## src/rtl/shift_word_serializer.sv

```systemverilog
// shift_word_serializer: LSB-first word serializer with valid/ready input and frame strobes.
// Define SER_PARITY_EN to append an even-parity bit after the data bits.
module shift_word_serializer #(
  parameter int WIDTH = 8,
  parameter int CNT_W = 4
) (
  input  logic             clk,
  input  logic             reset_n,
  input  logic [WIDTH-1:0] din,
  input  logic             din_valid,
  output logic             din_ready,
  output logic             ser_out,
  output logic             ser_valid,
  output logic             frame_start,
  output logic             frame_done,
  output logic             busy
);
  typedef enum logic [1:0] {IDLE, SHIFT, PARITY, DONE} state_t;
  state_t r_state, w_state;
  logic [WIDTH-1:0] r_shreg, w_shreg;
  logic [CNT_W-1:0] r_cnt, w_cnt;
  logic r_ser_out, w_ser_out, r_ser_valid, w_ser_valid;
  logic r_frame_start, w_frame_start, r_frame_done, w_frame_done;
  logic r_busy, w_busy, r_din_ready, w_din_ready;
  logic w_accept;
`ifdef SER_PARITY_EN
  logic r_par, w_par;
`endif
  assign w_accept    = (r_state == IDLE) && din_valid && r_din_ready;
  assign din_ready   = r_din_ready;
  assign ser_out     = r_ser_out;
  assign ser_valid   = r_ser_valid;
  assign frame_start = r_frame_start;
  assign frame_done  = r_frame_done;
  assign busy        = r_busy;
  always_comb begin
    w_state       = r_state;
    w_shreg       = r_shreg;
    w_cnt         = r_cnt;
    w_ser_out     = r_ser_out;
    w_ser_valid   = r_ser_valid;
    w_frame_start = 1'b0;
    w_frame_done  = 1'b0;
    w_busy        = r_busy;
    w_din_ready   = r_din_ready;
`ifdef SER_PARITY_EN
    w_par         = r_par;
`endif
    case (r_state)
      IDLE: begin
        w_din_ready = !w_accept;
        if (w_accept) begin
          w_state       = SHIFT;
          w_shreg       = din;
          w_ser_out     = din[0];
          w_ser_valid   = 1'b1;
          w_frame_start = 1'b1;
          w_busy        = 1'b1;
          w_cnt         = '0;
`ifdef SER_PARITY_EN
          w_par         = ^din;
`endif
        end
      end
      SHIFT: begin
        if (r_cnt == CNT_W'(WIDTH - 1)) begin
`ifdef SER_PARITY_EN
          w_state      = PARITY;
          w_ser_out    = r_par;
`else
          w_state      = DONE;
          w_ser_valid  = 1'b0;
          w_ser_out    = 1'b0;
          w_frame_done = 1'b1;
`endif
        end else begin
          w_shreg   = r_shreg >> 1;
          w_ser_out = r_shreg[1];
          w_cnt     = r_cnt + 1'b1;
        end
      end
      PARITY: begin
        w_state      = DONE;
        w_ser_valid  = 1'b0;
        w_ser_out    = 1'b0;
        w_frame_done = 1'b1;
      end
      default: begin
        w_state     = IDLE;
        w_busy      = 1'b0;
        w_din_ready = 1'b1;
      end
    endcase
  end
  always_ff @(posedge clk or negedge reset_n) begin
    if (!reset_n) begin
      r_state       <= IDLE;
      r_shreg       <= '0;
      r_cnt         <= '0;
      r_ser_out     <= 1'b0;
      r_ser_valid   <= 1'b0;
      r_frame_start <= 1'b0;
      r_frame_done  <= 1'b0;
      r_busy        <= 1'b0;
      r_din_ready   <= 1'b0;
    end else begin
      r_state       <= w_state;
      r_shreg       <= w_shreg;
      r_cnt         <= w_cnt;
      r_ser_out     <= w_ser_out;
      r_ser_valid   <= w_ser_valid;
      r_frame_start <= w_frame_start;
      r_frame_done  <= w_frame_done;
      r_busy        <= w_busy;
      r_din_ready   <= w_din_ready;
    end
  end
`ifdef SER_PARITY_EN
  always_ff @(posedge clk or negedge reset_n) begin
    if (!reset_n) r_par <= 1'b0;
    else          r_par <= w_par;
  end
`endif
endmodule

```

## config.mk

```make
export PLATFORM = ihp-sg13g2
export DESIGN_NAME = shift_word_serializer
export DESIGN_NICKNAME = d
export VERILOG_FILES = /design/src/rtl/shift_word_serializer.sv
export SDC_FILE = /design/constraint.sdc
export NUM_CORES = 1
export LEC_CHECK = 0
export BUFFER_PORTS_ARGS = -buffer_cell sg13g2_buf_2
export CORE_AREA = 24 24 87 90
export CTS_CLUSTER_DIAMETER = 200
export CTS_CLUSTER_SIZE = 5
export DETAILED_ROUTE_END_ITERATION = 10
export DIE_AREA = 0 0 111 114
export GPL_TIMING_DRIVEN = 0
export MAX_ROUTING_LAYER = Metal4
export PLACE_DENSITY = 0.72
export SYNTH_ARGS = -nofsm -noshare
export SYNTH_HDL_FRONTEND = slang
export SYNTH_SLANG_ARGS = --single-unit
```

## constraint.sdc

```tcl
create_clock -name clk -period 1.5 [get_ports clk]
set_input_delay 0.225 -clock clk [delete_from_list [all_inputs] [get_ports clk]]
set_output_delay 0.225 -clock clk [all_outputs]
set_load 0.03 [all_outputs]
```

# [Word level (Yosys, flattened, before mapping)]
# Cells that the tools add are included.
# Widths: inputs -> output; s select.
[classes] n_addsub=1 eq_ne=6 mux=21 n_bitwise=1 reduce_logical=12
[op_table] operator="$mux 8" n=2
[op_table] operator="$pmux 8 s2" n=1
[op_table] operator="$mux 4" n=2
[op_table] operator="$pmux 4 s2" n=1
[op_table] operator="$mux 1" n=7
[op_table] operator="$ne 2x2->1 const B" n=3
[op_table] operator="$pmux 1 s2" n=3
[op_table] operator="$pmux 1 s3" n=2
[op_table] operator="$pmux 2 s3" n=1
[op_table] operator="$reduce_and 2->1" n=3
[op_table] operator="$reduce_and 3->1" n=2
[op_table] operator="$add 4x1->4 const B" n=1
[op_table] operator="$eq 4x3->1 const B" n=1
[op_table] operator="$mux 2" n=2
[op_table] operator="$reduce_bool 3->1" n=1
[op_table] operator="$eq 2x1->1 const B" n=1
[op_table] operator="$eq 2x2->1 const B" n=1
[op_table] operator="$logic_and 1x1->1" n=2
[op_table] operator="$logic_not 2->1" n=1
[op_table] operator="$reduce_bool 2->1" n=1
[op_table] operator="$reduce_or 2->1" n=1
[op_table] operator="$logic_not 1->1" n=1
[op_table] operator="$not 1->1" n=1
[word_totals] ff_bits=20 input_bits=11 output_inout_bits=6 wordCells=50

# [Depth between registers and ports, before layout]
# Gate-level depths: netlist of run 1.
[logic_depth] word_depth=5 ltp_mapped=5 ltp_nobuf=4

# [Least setup slack after synthesis of run 1]
# No wires, ideal clock.
[synth_timing] path_kind="register to register" startpoint="register r_din_ready, in the netlist din_ready" endpoint="register r_ser_out, in the netlist ser_out" setup_ps=127 arrival_ps=725 required_time_ps=1373 path_slack_ps=648 path_stages_with_launch=4 path_buffers=0 synth_period_minus_slack_ps=852 path_cell_list="dfrbpq_1 > nand2_1 > a21o_1 > a22oi_1"
[synth_via] elab_chain_len=3
[synth_rtl] item="start, declared" line="24" text="logic r_busy, w_busy, r_din_ready, w_din_ready;"
[synth_rtl] item="start signal, assigned" line="115" text="r_din_ready <= w_din_ready;"
[synth_rtl] item="$logic_and 1x1->1" line="29" text="assign w_accept = (r_state == IDLE) && din_valid && r_din_ready;"
[synth_rtl] item="$ne 2x2->1 (no line)"
[synth_rtl] item="$reduce_and 2->1 (no line)"
[synth_rtl] item="end signal, assigned" line="110" text="r_ser_out <= w_ser_out;"
[synth_rtl] item="end, declared" line="22" text="logic r_ser_out, w_ser_out, r_ser_valid, w_ser_valid;"
# No other way between the ends.
# A chain may end at the register's enable or synchronous reset.

# [Worst setup path after layout of run 1]
[layout_timing] startpoint="register r_state[1]" endpoint="register r_shreg[4]"
[layout_via] elab_chain_len=5 word_cells_on_any_way=9 classes_between="3 x eq/ne; 1 x mux; 5 x reduce/logical"
[layout_rtl] item="start, declared" line="19" text="state_t r_state, w_state;"
[layout_rtl] item="start signal, assigned" line="107" text="r_state <= w_state;"
[layout_rtl] item="$logic_not 2->1" line="29, 49"
[layout_rtl] item="$logic_and 1x1->1 (2 in series)" line="29"
[layout_rtl] item="$ne 2x2->1 (no line)"
[layout_rtl] item="$reduce_and 3->1 (no line)"
[layout_rtl] item="end signal, assigned" line="108" text="r_shreg <= w_shreg;"
[layout_rtl] item="end, declared" line="20" text="logic [WIDTH-1:0] r_shreg, w_shreg;"
# Several ways; a longest one is shown, not always the timed one.

==> reports/results.tsv, run 1 <==
stage	metric	value	unit
finish	fill count	227	
hold_path	Min-Delay Path Depth	3	
yosys	most common library cells after synthesis	sg13g2_dfrbpq_1, sg13g2_a21oi_1	
yosys	main area contributors after synthesis	sg13g2_dfrbpq_1, sg13g2_a221oi_1, sg13g2_a21oi_1	
detailed_routing	number of DRC violations after detailed-routing iteration 0	77	
yosys	area of the mapped netlist	1700	µm²
yosys	number of standard cells after synthesis	97	
global_routing	largest net degree at the start of global routing	9	
placed_design	cell count after placement	122	
finish	Area Overhead vs Synth	15.4	%
global_routing	total overflow reported by the global router	0	
clock_tree	quantity of gates resized following cts	0	
clock_tree	clock latency at the later pin of the worst-skew pair	0.19	ns
detailed_routing	Antenna Violating Nets Remaining	0	
power_and_ir_drop	leakage component of the power	124	nW
yosys	Seq/Total Area, Yosys	54.8	%
clock_tree	setup repair bufs after CTS	0	
clock_tree	clock slew seen by the registers of the worst setup and hold paths	0.07	ns
detailed_routing	Wirelength per Cell	23.9	µm
detailed_routing	total number of vias	784	
floorplan	Die Width	111	µm
power_and_ir_drop	Pwr Total	0.00195	W
clock_tree	number of sinks driven by the clock tree	19	
floorplan	Starting Density	44.7	%
clock_tree	deepest clock path buffer count	2	
sta	post-layout min period	1.15	ns
yosys	most repeated cell in the gate-level netlist after synthesis	sg13g2_dfrbpq_1	
status	outcome	completed	
sta	Worst Slack Setup Final	0.351	ns
power_and_ir_drop	power density normalized to cell area	995	nW/µm²
placed_design	count of buffers from port buffering	16	
worst_setup_path	CP Data Required Time	1.54	ns
sta	final sum of negative setup slack	0	ns
floorplan	floorplan row count	16	
sta	RSZ-0062 raised after global routing	no	
clock_tree	maximum level of the CTS H-tree	2	
sta	max-fanout violation count	0	
sta	maximum clock skew at final layout	0.0131	ns
sta	final hold violations	0	
finish	number of nets in the layout	140	
placed_design	DP Worst Slack	0.363	ns
hold_path	Tightest Hold Check Type	input port to flop	
clock_tree	CTS Buf Count	5	
yosys	top_reg_cell synth	sg13g2_dfrbpq_1	
worst_setup_path	maximum fanout count along the critical path	8	
worst_setup_path	startpoint types	flop	
detailed_routing	detailed-routing iteration count for the pre-antenna-repair pass	4	
yosys	post-synthesis register bit count	19	
yosys	cell type with the largest total area after synthesis	sg13g2_dfrbpq_1	
global_routing	via count of the first global-routing pass	850	
sta	transition time of the tightest slew-check pin	0.322	ns
clock_tree	clock tree root driver cell	sg13g2_buf_2	
detailed_routing	total routed wirelength	3060	µm
finish	ratio of cells with drive above 1 in the final layout	22.7	%
floorplan	Die Y	114	µm
yosys	Post-Syn Nets	108	
detailed_routing	via count normalized by instance count	6.13	
floorplan	core area	3800	µm²
yosys	Yosys warning total	1	
sta	share of the clock period used by the worst path	76.6	%
worst_setup_path	number of cells traversed by the worst register-to-register path	7	
yosys	synthesized area per cell	17.5	µm²
floorplan	number of top-level pins	17	
global_routing	Overall Global Routing Usage	5.23	%
job	maximum capacitance violations	0	
sta	number of slew-limit violations in the final report	0	
global_routing	antenna violations before repair	0	
floorplan	number of tapcells	0	
global_routing	first-pass GRT wire length	5100	µm
clock_tree	number of hold buffers added after CTS	0	
placed_design	gp weighted congestion	0.600	
sta	Max Clk Rate	870	MHz
finish	post-layout instance count excluding filler cells	128	
sta	total of endpoints with negative setup slack in the final report	0	
clock_tree	TritonCTS clock tree	done	
worst_setup_path	Critical Path AT	1.19	ns
sta	tightest hold margin	0.203	ns
detailed_routing	post-route DRC violation count	0	
sta	relative slew slack	87.1	%
yosys	Synth top area share	54.8	%
finish	ant diodes	0	
power_and_ir_drop	IR drop worst, VDD	7810	µV
placed_design	DPL Wire Length	2430	µm
worst_setup_path	Critical Path Sink Type	flop	
yosys	Netlist cell types	22	
floorplan	die area	12700	µm²
worst_setup_path	kind of critical path	flop to flop	
[worst max-delay path: stages (launching register included)]
cell	delay, ns
sg13g2_dfrbpq_1	0.19
sg13g2_buf_8	0.08
sg13g2_buf_1	0.13
sg13g2_nor2_1	0.10
sg13g2_buf_2	0.11
sg13g2_buf_1	0.17
sg13g2_a21oi_1	0.10
sg13g2_a221oi_1	0.14
[power breakdown]
group	switching (W)	internal, W	total (W)
registers	0.0000837	0.000986	0.00107
clock network	0.000106	0.0000682	0.000174
logic	0.000394	0.000313	0.000707
total	0.000583	0.00137	0.00195
[state kept, by name, summed over array words and instances (netlist names)]
signal / count
r_shreg: 7
ser_out: 1
din_ready: 1
r_state: 2
busy: 1
frame_start: 1
frame_done: 1
r_cnt: 4
ser_valid: 1
[cells by family (layout without fill, tap and decap cells)]
kind of cell           after synthesis  in the layout  share of synthesized area, %
buffers and inverters               12             43                          5.56
AOI/OAI and AO/OA                   32             32                          20.7
and+or+nand+nor                     33             33                          17.7
muxes                                1              1                          1.18
DFF                                 19             19                          54.8
[per-stage QoR]
stage                     cell area (µm²)  utilization, %
after global routing                 1960            51.5
after CTS                            1960            51.5
final                                1960            51.5
after floorplan                      1700               -
after detailed placement             1910            50.2
after global placement               1840            48.5
[final timing paths]
path | start | end | slack, ns
setup / recovery | r_state[1]$_DFFE_PN0P_ | r_shreg[4]$_DFFE_PN0P_ | 0.35
hold / removal | din[7] | r_shreg[7]$_DFFE_PN0P_ | 0.20
setup reg to reg | r_state[1]$_DFFE_PN0P_ | r_shreg[4]$_DFFE_PN0P_ | 0.35
hold reg to reg | busy$_DFFE_PN0P_ | busy$_DFFE_PN0P_ | 0.29
max in group asynchronous | reset_n | frame_done$_DFF_PN0_ | 0.85
min in group asynchronous | reset_n | ser_valid$_DFFE_PN0P_ | 0.35
[placed cells by master (no fill, tap or decap), drive strengths merged, types with 3 or more instances in the layout]
master	instances
a21o	4
a21oi	10
a221oi	8
and2	3
buf	34
dfrbpq	19
inv	9
nand2	3
nor2	8
nor2b	3
nor3	8
o21ai	8
[per-layer routing]
layer   track usage (%)  part of all wire (%)  wire [µm]  vias up
Metal1                -                     -          -      424
Metal2             9.37                    53       1620      348
Metal3             6.02                    44       1360       12
Metal4                0                   2.9         89        0
Metal5                -                     0          0        -
[cell type report]
class | instances | area (µm²) | area share (%)
plain buffers | 4 | 50.8 | 2.59
clock buffers | 5 | 45.4 | 2.31
flip-flops and latches | 19 | 931 | 47.5
clock inverters | 1 | 5.44 | 0.278
repair buffers | 25 | 210 | 10.7
multi-input cells | 66 | 673 | 34.4
inverters | 8 | 43.5 | 2.22
No activity file was read; power rests on OpenSTA's default activity.
==> run 2, diff against run 1 <==
- clock period: 1.5 -> 1.16 ns (I/O delays scaled with it)
==> run 2 against run 1 <==
Effect of this change:
- first-iteration DRC count is 16% lower
- highest routed layer unchanged
- fmax is 9.8% higher
- register-to-register slack worse by 0.24 ns
- clock skew is 0.0013 ns lower
- non-clock buffer count is 1 higher
- sequential share of layout area is 0.52 points lower
==> reports/results.tsv, run 2 (synthesis gave the netlist of run 1 again) <==
stage	metric	value	unit
status	outcome	completed	
detailed_routing	Wirelength per Cell	23.7	µm
detailed_routing	number of DRC violations after detailed-routing iteration 0	65	
finish	number of nets in the layout	141	
power_and_ir_drop	leakage component of the power	124	nW
power_and_ir_drop	share of total power in combinational logic	37.2	%
detailed_routing	via count normalized by instance count	6.14	
floorplan	die area	12700	µm²
worst_setup_path	Setup crit start	r_state[1]$_DFFE_PN0P_	
sta	Max Clk Rate	956	MHz
floorplan	core area	3800	µm²
worst_setup_path	kind of cell with the highest combined delay on the critical path	buffers and inverters	
detailed_routing	highest signal layer in the routed design	Metal4	
floorplan	Starting Density	44.7	%
detailed_routing	post-route DRC violation count	0	
detailed_routing	Metal2 layer wirelength in the final routing	1620	µm
detailed_routing	detailed-routing iteration count for the pre-antenna-repair pass	4	
finish	Largest register FFs	7	
floorplan	floorplan row count	16	
clock_tree	CTS Buf Count	5	
detailed_routing	Routed Metal4 length	68	µm
floorplan	number of top-level pins	17	
worst_setup_path	kind of critical path	flop to flop	
job	maximum capacitance violations	0	
finish	largest register by flop count	r_shreg	
sta	transition time of the tightest slew-check pin	0.228	ns
global_routing	first-pass GRT wire length	5100	µm
power_and_ir_drop	power density normalized to cell area	1290	nW/µm²
global_routing	via count of the first global-routing pass	850	
finish	commonest non-fill, non-tap cell in the layout	sg13g2_buf_2	
sta	total of endpoints with negative setup slack in the final report	0	
power_and_ir_drop	relative contribution of sequential cells to total power	54.1	%
worst_setup_path	maximum fanout count along the critical path	8	
finish	combined area of the multi-input logic cells	680	µm²
floorplan	number of tapcells	0	
worst_setup_path	Crit Reg-Reg Startpoint	r_state[1]$_DFFE_PN0P_	
detailed_routing	Antenna Violating Nets Remaining	0	
floorplan	Die Width	111	µm
placed_design	count of buffers from port buffering	16	
power_and_ir_drop	net switching fraction of the power	29.9	%
sta	number of slew-limit violations in the final report	0	
worst_setup_path	Critical Path Sink Type	flop	
sta	RSZ-0062 raised after global routing	no	
finish	fill count	221	
finish	area occupied by registers	931	µm²
worst_setup_path	standard cell with the maximum stage delay on the critical path	sg13g2_dfrbpq_1	
detailed_routing	Metal3 wirelength from detailed routing	1370	µm
sta	tightest hold margin	0.154	ns
worst_setup_path	max incr delay on CP	0.19	ns
placed_design	DPL Wire Length	2430	µm
clock_tree	clock latency at the later pin of the worst-skew pair	0.19	ns
clock_tree	TritonCTS clock tree	done	
power_and_ir_drop	clock power share	8.7	%
power_and_ir_drop	NetSw	0.000765	W
finish	ratio of cells with drive above 1 in the final layout	26.4	%
finish	biggest regs	r_shreg: 7 flops, r_cnt: 4 flops, r_state: 2 flops	
clock_tree	clock tree root driver cell	sg13g2_buf_2	
finish	ant diodes	0	
global_routing	antenna violations before repair	0	
sta	share of the clock period used by the worst path	90.2	%
hold_path	hold wc startpoint	din[7]	
clock_tree	number of sinks driven by the clock tree	19	
clock_tree	clock slew seen by the registers of the worst setup and hold paths	0.06	ns
sta	relative slew slack	90.9	%
sta	post-layout min period	1.05	ns
global_routing	largest net degree at the start of global routing	9	
floorplan	Die Y	114	µm
finish	Area Overhead vs Synth	16.7	%
global_routing	Overall Global Routing Usage	5.23	%
worst_setup_path	startpoint types	flop	
power_and_ir_drop	internal power summed over all cells	0.00179	W
sta	final hold violations	0	
worst_setup_path	CP Data Required Time	1.20	ns
detailed_routing	total number of vias	792	
sta	final sum of negative setup slack	0	ns
sta	max-fanout violation count	0	
clock_tree	maximum level of the CTS H-tree	2	
worst_setup_path	Crit path top cell by count	sg13g2_buf_2	
sta	maximum clock skew at final layout	0.0118	ns
power_and_ir_drop	IR drop worst, VDD	10200	µV
detailed_routing	total routed wirelength	3060	µm
worst_setup_path	Critical Path AT	1.09	ns
finish	commonest cells after routing, fill and taps aside	sg13g2_buf_2, sg13g2_dfrbpq_1, sg13g2_a21oi_1, sg13g2_inv_1	
worst_setup_path	Bufs and invs on worst path	4	
worst_setup_path	CP Cell Sequence	buf_8 > buf_2 > nor2_1 > buf_2 > buf_2 > a21oi_1 > a221oi_1	
hold_path	Tightest Hold Check Type	input port to flop	
global_routing	total overflow reported by the global router	0	
clock_tree	deepest clock path buffer count	2	
placed_design	gp weighted congestion	0.600	
## run 2: cell types whose count changed in the layout (fill, tap and decap cells not counted), sizes merged
cell	previous run	this run
buf	34	35
## run 2: metrics by stage
stage	total power (W)	cells	worst slack, ns	utilization [%]	area (µm²)
floorplan	0.00204	97	0.308	-	1700
global placement	0.00226	113	0.207	48.5	1840
global route	0.00273	129	0.0233	52.1	1980
finish	0.00256	129	0.114	52.1	1980
CTS	0.00254	128	0.00604	51.5	1960
detailed placement	0.00232	122	0.0226	50.2	1910
## run 2: worst min-delay path, delay by kind of cell
family                 cells  cell delay (ns)
buffers and inverters      1             0.06
and+or+nand+nor            1             0.04
AOI/OAI and AO/OA          1             0.05
## run 2: repair_timing
action | 4_1_cts | 5_1_grt
hold buffers | 0 | 0
setup buffers | 0 | 1
endpoints found under the setup margin | 0 | 10
resized for setup | 0 | 4
## run 2: path summary, 6_finish.rpt
| check | to | depth (start not counted) | slack [ns] |
|---|---|---|---|
| min | r_shreg[7]$_DFFE_PN0P_ | 3 | 0.15 |
| max in group asynchronous | r_shreg[4]$_DFFE_PN0P_ | 3 | 0.55 |
| min in group asynchronous | ser_valid$_DFFE_PN0P_ | 2 | 0.31 |
| min reg2reg | busy$_DFFE_PN0P_ | 2 | 0.29 |
| max reg2reg | r_shreg[4]$_DFFE_PN0P_ | 7 | 0.11 |
| max | r_shreg[4]$_DFFE_PN0P_ | 7 | 0.11 |
## run 2: final cells by class
type	instances	share of cell area, %
multi-input cells	66	34.3
inverters	8	2.20
flip-flops and latches	19	47.0
repair buffers	26	11.4
clock inverters	1	0.275
plain buffers	4	2.56
clock buffers	5	2.29
## run 2: power by group through the flow
stage | registers, W | clock network [W] | logic, W
after detailed placement | 0.00140 | 0 | 0.000921
final | 0.00138 | 0.000223 | 0.000951
after floorplan | 0.00145 | 0 | 0.000589
after CTS | 0.00138 | 0.000231 | 0.000925
after global routing | 0.00141 | 0.000254 | 0.00107
after global placement | 0.00139 | 0 | 0.000869
## run 2: metal layers
metal / vias to the layer above / global-route usage, %
Metal5: - / -
Metal4: 0 / 0
Metal3: 10 / 6.02
Metal2: 356 / 9.37
Metal1: 426 / -
==> run 3, diff against run 2 <==
- ABC_AREA: unset -> 1
- PLACE_DENSITY: 0.72 -> 0.7
==> run 3 against run 2 <==
Effect of this change:
- clock skew shrank 0.0051 ns
- largest cell class unchanged
- largest power group unchanged
- sequential share of layout area grew 2.8 points
- die area is the same
- highest routed layer unchanged
- combinational power down 6.7%
- sequential power about the same
- non-clock buffer count fell by 4
- register-to-register slack barely moved
==> reports/results.tsv, run 3 <==
stage	metric	value	unit
status	outcome	completed	
worst_setup_path	Crit path top cell by count	sg13g2_nand2_2	
floorplan	Die Width	111	µm
detailed_routing	Wirelength per Cell	21.9	µm
global_routing	antenna violations before repair	0	
yosys	cell type with the largest total area after synthesis	sg13g2_dfrbpq_1	
yosys	number of standard cells after synthesis	99	
power_and_ir_drop	clock power share	8.8	%
global_routing	Overall Global Routing Usage	4.88	%
finish	ant diodes	0	
global_routing	most used routing layer in global routing	Metal2	
detailed_routing	total number of vias	695	
yosys	combinational family with the most area after synthesis	simple AND/OR/NAND/NOR gates	
sta	post-layout min period	1.06	ns
yosys	post-synthesis share of cell area spent on xor and xnor gates	0.901	%
clock_tree	clock tree root driver cell	sg13g2_buf_2	
finish	Area Overhead vs Synth	16.6	%
power_and_ir_drop	IR drop worst, VDD	7260	µV
global_routing	routing usage on Metal3	5.09	%
yosys	post-synthesis register bit count	19	
clock_tree	maximum level of the CTS H-tree	2	
power_and_ir_drop	leakage component of the power	128	nW
finish	Largest register FFs	7	
sta	maximum clock skew at final layout	0.00675	ns
hold_path	Tightest Hold Check Type	input port to flop	
sta	max-fanout violation count	0	
detailed_routing	via count normalized by instance count	5.43	
detailed_routing	detailed-routing iteration count for the pre-antenna-repair pass	4	
worst_setup_path	kind of critical path	flop to flop	
job	maximum capacitance violations	0	
detailed_routing	post-route DRC violation count	0	
clock_tree	setup repair bufs after CTS	0	
yosys	compound-cell area share of the yosys netlist	9.68	%
global_routing	via count of the first global-routing pass	748	
detailed_routing	Antenna Violating Nets Remaining	0	
clock_tree	CTS Buf Count	5	
finish	post-layout instance count excluding filler cells	128	
finish	biggest regs	r_shreg: 7 flops, r_cnt: 4 flops, r_state: 2 flops	
floorplan	core area	3800	µm²
placed_design	DPL Wire Length	2150	µm
detailed_routing	total routed wirelength	2810	µm
finish	Layout Utilization	49.4	%
sta	Max Clk Rate	942	MHz
finish	largest register by flop count	r_shreg	
floorplan	Starting Density	42.4	%
yosys	most common library cells after synthesis	sg13g2_nand2_1, sg13g2_dfrbpq_1, sg13g2_nand3_1	
power_and_ir_drop	power density normalized to cell area	1340	nW/µm²
clock_tree	number of hold buffers added after CTS	0	
worst_setup_path	max incr delay on CP	0.23	ns
floorplan	Die Y	114	µm
floorplan	floorplan row count	16	
yosys	simple-gate portion of the synthesized area	23.8	%
placed_design	cell count after placement	122	
yosys	Seq/Total Area, Yosys	57.8	%
clock_tree	deepest clock path buffer count	2	
clock_tree	number of sinks driven by the clock tree	19	
yosys	Netlist cell types	16	
sta	transition time of the tightest slew-check pin	0.223	ns
sta	relative slew slack	91.1	%
finish	number of nets in the layout	140	
power_and_ir_drop	share of total power in combinational logic	35.2	%
worst_setup_path	CP Cell Sequence	nand2_2 > nor2b_2 > nand2_2 > nand2_2 > buf_2 > nand2_2 > nand2_1 > nand2_1	
placed_design	gp weighted congestion	0.598	
clock_tree	clock latency at the later pin of the worst-skew pair	0.19	ns
detailed_routing	Routed Metal4 length	67	µm
detailed_routing	Metal2 layer wirelength in the final routing	1550	µm
global_routing	global-route track usage on Metal4	0.154	%
global_routing	global routing Metal2 resource utilization	9.33	%
sta	share of the clock period used by the worst path	91.5	%
detailed_routing	Metal3 wirelength from detailed routing	1190	µm
power_and_ir_drop	relative contribution of sequential cells to total power	56.0	%
yosys	most repeated cell in the gate-level netlist after synthesis	sg13g2_nand2_1	
yosys	top_reg_cell synth	sg13g2_dfrbpq_1	
floorplan	number of top-level pins	17	
worst_setup_path	CP Data Required Time	1.23	ns
floorplan	die area	12700	µm²
yosys	area of the mapped netlist	1610	µm²
global_routing	first-pass GRT wire length	4600	µm
worst_setup_path	maximum fanout count along the critical path	8	
worst_setup_path	Critical Path Sink Type	flop	
worst_setup_path	Critical Path AT	1.13	ns
yosys	main area contributors after synthesis	sg13g2_dfrbpq_1, sg13g2_nand2_1, sg13g2_nand3_1	
finish	ratio of cells with drive above 1 in the final layout	30.5	%
finish	area occupied by registers	934	µm²
finish	fill count	235	
sta	final hold violations	0	
sta	number of slew-limit violations in the final report	0	
yosys	multiplexer share of the synthesized area	0	%
worst_setup_path	startpoint types	flop	
power_and_ir_drop	net switching fraction of the power	30.2	%
finish	combined area of the multi-input logic cells	557	µm²
finish	commonest cells after routing, fill and taps aside	sg13g2_nand2_1, sg13g2_buf_2, sg13g2_dfrbpq_1, sg13g2_nand3_1, sg13g2_inv_1	
clock_tree	TritonCTS clock tree	done	
yosys	synthesized area per cell	16.3	µm²
sta	tightest hold margin	0.149	ns
placed_design	count of buffers from port buffering	16	
yosys	Post-Syn Nets	110	
yosys	Yosys warning total	1	
sta	total of endpoints with negative setup slack in the final report	0	
power_and_ir_drop	NetSw	0.000761	W
clock_tree	clock slew seen by the registers of the worst setup and hold paths	0.06	ns
global_routing	largest net degree at the start of global routing	9	
yosys	Synth top area share	57.8	%
global_routing	total overflow reported by the global router	0	
power_and_ir_drop	internal power summed over all cells	0.00176	W
worst_setup_path	standard cell with the maximum stage delay on the critical path	sg13g2_dfrbpq_1	
detailed_routing	number of DRC violations after detailed-routing iteration 0	39	
worst_setup_path	R2R Setup Slk	0.1	ns
floorplan	number of tapcells	0	
## run 3: final cells by class
type                    count  area share [%]
plain buffers               3            2.80
clock buffers               5            2.42
clock inverters             1           0.290
inverters                  13            3.96
multi-input cells          64            29.7
flip-flops and latches     19            49.8
repair buffers             23            11.1
## run 3: power groups by stage
stage | logic, W | clock network, W | registers (W)
6_report | 0.000887 | 0.000222 | 0.00141
5_1_grt | 0.000997 | 0.000260 | 0.00143
4_1_cts | 0.000874 | 0.000229 | 0.00141
3_5_place_dp | 0.000854 | 0 | 0.00141
3_3_place_gp | 0.000805 | 0 | 0.00140
2_1_floorplan | 0.000545 | 0 | 0.00146
## run 3: metrics by stage
stage          setup TNS, ns  area, µm²  total power, W  worst slack, ns
2_1_floorplan              0       1610         0.00201            0.309
3_3_place_gp               0       1760         0.00221            0.203
3_5_place_dp          -0.724       1810         0.00227           -0.116
4_1_cts                    0       1860         0.00251           0.0226
5_1_grt            -0.000199       1880         0.00269        -0.000199
6_report                   0       1880         0.00252           0.0990
## run 3: timing repair
item                       CTS  global route
gates resized for setup      3             5
setup endpoints to repair    9            10
pin swaps                    0             1
## run 3: kinds of logic (layout without fill, tap and decap cells)
group,after synthesis,count (layout)
buf+inv,16,45
flops,19,19
simple gates,46,46
xor+xnor,1,1
compound gates,17,17
## run 3: worst max-delay path, delay by kind of cell (launching register included)
family	cells	cell delay [ns]
flip-flops	1	0.23
AND/OR/NAND/NOR	7	0.58
buffers and inverters	1	0.13
## run 3: routing by layer
layer | share of wire, % | up-vias
Metal4 | 2.4 | 0
Metal3 | 42 | 9
Metal5 | 0 | -
Metal1 | - | 388
Metal2 | 55 | 298
## run 3: final timing paths
check / cells after the start / from / to
hold / removal: 3 / din[7] / r_shreg[7]$_DFFE_PN0P_
setup reg to reg: 8 / r_cnt[0]$_DFFE_PN0P_ / r_shreg[2]$_DFFE_PN0P_
setup / recovery: 8 / r_cnt[0]$_DFFE_PN0P_ / r_shreg[2]$_DFFE_PN0P_
hold reg to reg: 2 / ser_valid$_DFFE_PN0P_ / ser_valid$_DFFE_PN0P_
min in group asynchronous: 2 / reset_n / r_shreg[5]$_DFFE_PN0P_
max in group asynchronous: 3 / reset_n / r_cnt[1]$_DFFE_PN0P_
